--- src/rtl/rob_completion_tracker_pkg.sv ---
// Shared types for the reorder-buffer completion tracker: dispatch, CDB
// writeback and retire packets, plus the per-entry view used by retire select.
package rob_completion_tracker_pkg;

    localparam int ROB_SZ  = 8;
    localparam int N_LANES = 2;
    localparam int ROBN_W  = $clog2(ROB_SZ);

    typedef logic [31:0]       ADDR;
    typedef logic [5:0]        PRN;
    typedef logic [ROBN_W-1:0] ROBN;

    typedef struct packed {
        PRN   dest_prn;
        ADDR  pc;
        logic is_branch;
        logic pred_taken;
        ADDR  pred_target;
    } ROB_DISPATCH_PACKET;

    typedef struct packed {
        ROBN  robn;
        logic executed;
        logic branch_taken;
        ADDR  target_addr;
    } FU_ROB_PACKET;

    typedef struct packed {
        PRN  dest_prn;
        ADDR pc;
    } ROB_RETIRE_PACKET;

    // Snapshot of one ROB entry as seen by the retire scan.
    typedef struct packed {
        logic valid;
        logic executed;
        logic is_branch;
        logic pred_taken;
        logic taken;
        PRN   dest_prn;
        ADDR  pc;
        ADDR  pred_target;
        ADDR  target;
    } ROB_HEAD_ENTRY;

    // A branch is mispredicted when direction differs, or when it was taken
    // to a different target than predicted.
    function automatic logic is_mispredict(input ROB_HEAD_ENTRY e);
        return e.is_branch &&
               ((e.taken != e.pred_taken) || (e.taken && (e.target != e.pred_target)));
    endfunction

    // Correct fetch address after a mispredicted branch.
    function automatic ADDR redirect_pc(input ROB_HEAD_ENTRY e);
        return e.taken ? e.target : (e.pc + 32'd4);
    endfunction

endpackage

--- src/rtl/rob_completion_tracker_retire_select.sv ---
// Combinational in-order retire scan over the N entries starting at head.
// A lane retires only if it and every lower lane are valid and executed and
// no lower lane is a mispredicted branch; the mispredicted branch itself retires.
module rob_retire_select
    import rob_completion_tracker_pkg::*;
#(
    parameter int N = N_LANES
) (
    input  ROB_HEAD_ENTRY [N-1:0]         head_entry,
    output logic [N-1:0]                  retire_valid,
    output logic [$clog2(N+1)-1:0]        retire_cnt,
    output logic                          squash,
    output ADDR                           squash_target
);

    localparam int RC_W = $clog2(N + 1);

    logic chain;

    // Prefix scan: stop at the first not-ready entry or right after a mispredict.
    always_comb begin
        retire_valid  = '0;
        retire_cnt    = '0;
        squash        = 1'b0;
        squash_target = '0;
        chain         = 1'b1;
        for (int i = 0; i < N; i++) begin
            if (chain && head_entry[i].valid && head_entry[i].executed) begin
                retire_valid[i] = 1'b1;
                retire_cnt      = retire_cnt + RC_W'(1);
                if (is_mispredict(head_entry[i])) begin
                    squash        = 1'b1;
                    squash_target = redirect_pc(head_entry[i]);
                    chain         = 1'b0;
                end
            end else begin
                chain = 1'b0;
            end
        end
    end

endmodule

--- src/rtl/rob_completion_tracker.sv ---
// Reorder-buffer completion tracker: allocates entries in program order,
// marks them executed from the CDB, and retires executed head entries in order,
// flushing everything when a mispredicted branch retires.
module rob_completion_tracker
    import rob_completion_tracker_pkg::*;
#(
    parameter int SIZE = ROB_SZ,
    parameter int N    = N_LANES
) (
    input  logic                          clock,
    input  logic                          reset_n,
    input  logic [N-1:0]                  dispatch_valid,
    input  ROB_DISPATCH_PACKET [N-1:0]    dispatch_packet,
    output ROBN [N-1:0]                   dispatch_robn,
    output logic [$clog2(SIZE+1)-1:0]     free_cnt,
    input  FU_ROB_PACKET [N-1:0]          fu_rob_packet,
    output logic [N-1:0]                  retire_valid,
    output ROB_RETIRE_PACKET [N-1:0]      retire_packet,
    output logic                          squash,
    output ADDR                           squash_target
);

    localparam int PTR_W = $clog2(SIZE);
    localparam int CNT_W = $clog2(SIZE + 1);
    localparam int RC_W  = $clog2(N + 1);

    // Control state
    logic [PTR_W-1:0] head_q;
    logic [PTR_W-1:0] tail_q;
    logic [CNT_W-1:0] count_q;
    logic [SIZE-1:0]  valid_q;
    logic [SIZE-1:0]  executed_q;

    // Entry payload
    ROB_DISPATCH_PACKET payload_q [SIZE];
    logic               taken_q   [SIZE];
    ADDR                target_q  [SIZE];

    logic [N-1:0]        dispatch_accept;
    logic [CNT_W-1:0]    accept_cnt;
    logic [SIZE-1:0]     wb_hit;
    logic [SIZE-1:0]     wb_taken;
    ADDR                 wb_target [SIZE];
    ROB_HEAD_ENTRY [N-1:0] head_entry;
    logic [RC_W-1:0]     retire_cnt;

    // Free space and per-lane allocation slots come straight from registers.
    always_comb begin
        free_cnt        = CNT_W'(SIZE) - count_q;
        dispatch_accept = '0;
        accept_cnt      = '0;
        for (int i = 0; i < N; i++) begin
            dispatch_robn[i] = ROBN'(tail_q + PTR_W'(i));
            if (dispatch_valid[i] && (CNT_W'(i) < free_cnt)) begin
                dispatch_accept[i] = 1'b1;
                accept_cnt         = accept_cnt + CNT_W'(1);
            end
        end
    end

    // CDB match; lanes scanned high to low so the lowest matching lane wins.
    always_comb begin
        wb_hit   = '0;
        wb_taken = '0;
        for (int e = 0; e < SIZE; e++) begin
            wb_target[e] = '0;
        end
        for (int l = N - 1; l >= 0; l--) begin
            if (fu_rob_packet[l].executed &&
                valid_q[fu_rob_packet[l].robn] &&
                !executed_q[fu_rob_packet[l].robn]) begin
                wb_hit[fu_rob_packet[l].robn]    = 1'b1;
                wb_taken[fu_rob_packet[l].robn]  = fu_rob_packet[l].branch_taken;
                wb_target[fu_rob_packet[l].robn] = fu_rob_packet[l].target_addr;
            end
        end
    end

    // Gather the N entries starting at head for the retire scan.
    always_comb begin
        for (int i = 0; i < N; i++) begin
            head_entry[i].valid       = valid_q[head_q + PTR_W'(i)];
            head_entry[i].executed    = executed_q[head_q + PTR_W'(i)];
            head_entry[i].is_branch   = payload_q[head_q + PTR_W'(i)].is_branch;
            head_entry[i].pred_taken  = payload_q[head_q + PTR_W'(i)].pred_taken;
            head_entry[i].taken       = taken_q[head_q + PTR_W'(i)];
            head_entry[i].dest_prn    = payload_q[head_q + PTR_W'(i)].dest_prn;
            head_entry[i].pc          = payload_q[head_q + PTR_W'(i)].pc;
            head_entry[i].pred_target = payload_q[head_q + PTR_W'(i)].pred_target;
            head_entry[i].target      = target_q[head_q + PTR_W'(i)];
            retire_packet[i].dest_prn = head_entry[i].dest_prn;
            retire_packet[i].pc       = head_entry[i].pc;
        end
    end

    rob_retire_select #(
        .N (N)
    ) u_retire_select (
        .head_entry    (head_entry),
        .retire_valid  (retire_valid),
        .retire_cnt    (retire_cnt),
        .squash        (squash),
        .squash_target (squash_target)
    );

    // Pointer, occupancy and valid/executed update; squash flushes the whole buffer.
    always_ff @(posedge clock or negedge reset_n) begin
        if (!reset_n) begin
            head_q     <= '0;
            tail_q     <= '0;
            count_q    <= '0;
            valid_q    <= '0;
            executed_q <= '0;
        end else if (squash) begin
            head_q     <= '0;
            tail_q     <= '0;
            count_q    <= '0;
            valid_q    <= '0;
            executed_q <= '0;
        end else begin
            for (int i = 0; i < N; i++) begin
                if (retire_valid[i]) begin
                    valid_q[head_q + PTR_W'(i)] <= 1'b0;
                end
            end
            for (int i = 0; i < N; i++) begin
                if (dispatch_accept[i]) begin
                    valid_q[tail_q + PTR_W'(i)]    <= 1'b1;
                    executed_q[tail_q + PTR_W'(i)] <= 1'b0;
                end
            end
            for (int e = 0; e < SIZE; e++) begin
                if (wb_hit[e]) begin
                    executed_q[e] <= 1'b1;
                end
            end
            head_q  <= head_q + PTR_W'(retire_cnt);
            tail_q  <= tail_q + PTR_W'(accept_cnt);
            count_q <= count_q + accept_cnt - CNT_W'(retire_cnt);
        end
    end

    // Payload capture; entries written here are only observed once marked valid/executed.
    always_ff @(posedge clock) begin
        for (int i = 0; i < N; i++) begin
            if (dispatch_accept[i]) begin
                payload_q[tail_q + PTR_W'(i)] <= dispatch_packet[i];
            end
        end
        for (int e = 0; e < SIZE; e++) begin
            if (wb_hit[e]) begin
                taken_q[e]  <= wb_taken[e];
                target_q[e] <= wb_target[e];
            end
        end
    end

endmodule
--- config.mk ---
export PLATFORM = asap7
export DESIGN_NAME = rob_completion_tracker
export DESIGN_NICKNAME = d
export VERILOG_FILES = /design/src/rtl/rob_completion_tracker_pkg.sv /design/src/rtl/rob_completion_tracker_retire_select.sv /design/src/rtl/rob_completion_tracker.sv
export SDC_FILE = /design/constraint.sdc
export NUM_CORES = 2
export LEC_CHECK = 0
export ABC_AREA = 0
export BUFFER_PORTS_ARGS = -buffer_cell BUFx2_ASAP7_75t_R
export CAP_MARGIN = 20
export CORE_ASPECT_RATIO = 1.4
export CORE_MARGIN = 2.5
export CORE_UTILIZATION = 45
export CORNER = WC
export CTS_CLUSTER_DIAMETER = 25
export DETAILED_ROUTE_END_ITERATION = 16
export PLACE_DENSITY_LB_ADDON = 0.25
export SETUP_SLACK_MARGIN = 15.0
export SKIP_CTS_REPAIR_TIMING = 1
export SLEW_MARGIN = 25
export SYNTH_ARGS = -nofsm -noshare
export SYNTH_HDL_FRONTEND = slang
export SYNTH_SLANG_ARGS = --single-unit
--- constraint.sdc ---
# times in ps, capacitances in fF
create_clock -name clock -period 1083 [get_ports clock]
set_input_delay 54.15 -clock clock [delete_from_list [all_inputs] [get_ports clock]]
set_output_delay 54.15 -clock clock [all_outputs]
set_load 2 [all_outputs]
==> results.cfg <==
[logic_synthesis]
synth-main-ff-cell = DFFHQNx1
yosysTopAreaCell = DFFHQNx1
netlist_area_um2 = 832
synth-seq-cells = 866
synth-simple-area-share = 0.197
synth-adder-area-share = 0.000981
yosysWarnings = 1
async_reset_ff_frac = 0.0300
synth_top_area_frac = 0.294
synthXorXnorAreaFrac = 0.0174
ys_types = 50
synth.avg_cell_area_um2 = 0.122
synth_comb_area_leader = compound AO/OA/AOI/OAI gates
yosys-top-cells-area = DFFHQNx1, OA211x2, NAND2x1
ys_seq_area_frac = 0.306
synth.top_cells.by_count = DFFHQNx1, NAND2x1, OA211x2
synth-compound-area-share = 0.377
synthCells = 6798
synth.most_common_cell = DFFHQNx1

[layout]
drive_above_1_share = 0.368
final_area_um2 = 911
nets = 7467
final_cells = 7747
final_util = 0.497
antenna-diode-count = 0
syn_to_final_growth_pct = 9.48

[power_and_ir_drop]
p_leak_nw = 10200
power_mw = 6.63
cellPowerDensity_nw_per_um2 = 7280
ir_drop_uv = 3040

[die]
start_util = 0.454
pin_count = 343
die_area_um2 = 2310
fp.dieH_um = 55.9
rows = 187
coreArea_um2 = 1830
die_w_um = 41.3

[timing]
period_minus_slack_ps = 1171
hold_violations = 0
finalCritPeriodShare = 1.08
rsz0062_at_grt = true
drv_slew = 0
worstMarginPinSlew_ps = 254
fin_setup_tns_ps = -1977
setup_ws_ps = -88.1
setup_viol = 33
fin_skew_ps = 15.3
timing.fmax_mhz = 854
max_slew_margin = 0.207
holdWs_ps = 4.91

[clock_network]
clockBufferDepth = 3
tritoncts = done
cts_root_buf = BUFx16f
cts.sinks = 866
path_clk_slew_ps = 24
clk-insertion-delay-late_ps = 133
cts-buffers-inserted = 48
htreeDepth = 2

[worst_setup_path]
cp-end-kind = output port
required_ps = 1029
arrival_ps = 1117
worstRegToRegCells = 20
path_class = reg2out
worstSetupStartpointType = register
critPathMaxFanout = 65

[global_route]
grt_pass1_vias = 59965
grt_pass1_wl_um = 42200
grt_max_degree = 81
grt-ovfl-total = 0
track_usage = 0.152

[placed_design]
io_buffers = 342
globalplace.congestion = 0.685
place_hpwl_um = 21600
dp_slack_ps = 24.8
dpl_cell_area_um2 = 847
dp_cells = 7256

[hold_path]
hold_depth = 3
hp-class = in2reg

[routing]
viasPerCell = 9.58
wl_per_cell_um = 4.07
vias = 74224
postRouteAntennaNets = 0
drtIter0Drc = 2750
postRouteWirelength_um = 31600
dr.pass1.iters = 5
drcViolationCount = 0

[status]
status = complete, but fails checks
violations = negative setup slack

[run]
max_cap_violations = 0
## worst paths after layout
kind                                               to                        from  slack (ps)
max                                 squash_target[23]         head_q[1]$_DFF_PN0_         -88
min                        payload_q[1][52]$_DFFE_PP_         dispatch_packet[52]           5
max reg2reg                      count_q[3]$_DFF_PN0_         head_q[1]$_DFF_PN0_          29
min reg2reg                payload_q[7][44]$_DFFE_PP_  payload_q[7][44]$_DFFE_PP_          98
max in group asynchronous     executed_q[6]$_DFF_PN0_                     reset_n         971
min in group asynchronous         tail_q[2]$_DFF_PN0_                     reset_n          23
## report_power, final
group,leakage [nW],total [mW],internal [mW],switching [mW]
registers,2640,1.79,1.47,0.320
logic,6970,4.16,2.03,2.12
clock network,561,0.684,0.399,0.285
## state kept, by name, indices dropped and copies added, names as in the netlist
name        count
head_q          3
payload_q     576
valid_q         8
taken_q         8
target_q      256
count_q         4
tail_q          3
executed_q      8
## cells in the final DEF (no fill, tap or decap), drive strengths merged, types with 142 or more instances in the layout
cell | Yosys | layout
DFFHQN | 840 | 840
AOI21 | 142 | 142
NOR2 | 415 | 415
AND2 | 270 | 270
AO221 | 366 | 366
OR3 | 186 | 186
OA211 | 653 | 653
AO21 | 554 | 554
OA21 | 346 | 346
AO22 | 276 | 276
NAND2 | 664 | 664
BUF | 707 | 1145
INV | 648 | 664
## worst max-delay path, cell delays in order, from the launching register on
cell         delay, ps
DFFASRHQNx1        110
BUFx6f              54
BUFx10              57
BUFx12f             42
AND2x4              69
AOI211x1            30
OA221x2             43
OA211x2             59
AND5x1              75
AND3x2              60
AND2x4              49
AND3x1              50
OR3x1               52
OAI21x1             43
AO32x1              67
BUFx2               40
## kinds of logic after synthesis
kind of cell	Yosys count
xor+xnor	90
simple gates	1840
flops	866
fa+ha+maj	4
other cells	1
buf+inv	1355
compound gates	2642
## per-layer routing
layer	vias up	global-route usage	routed length, um
M7	-	0.00201	61
M6	14	0.000879	32
M5	36	0.0606	1950
M4	1085	0.0613	4920
M3	7408	0.305	15000
M2	40534	0.313	9600
M1	25147	-	-
## cell type report
| class | instances | area, um^2 |
|---|---|---|
| Multi-Input combinational cell | 4577 | 494 |
| Inverter | 648 | 28.6 |
| Clock buffer | 71 | 24.3 |
| Sequential cell | 866 | 255 |
| Timing Repair Buffer | 1074 | 92.9 |
| Tie cell | 26 | 1.14 |
| Clock inverter | 17 | 1.72 |
| Fill cell | 9572 | 921 |
| Tap cell | 468 | 13.6 |
Power figures use the tool's default switching activity.
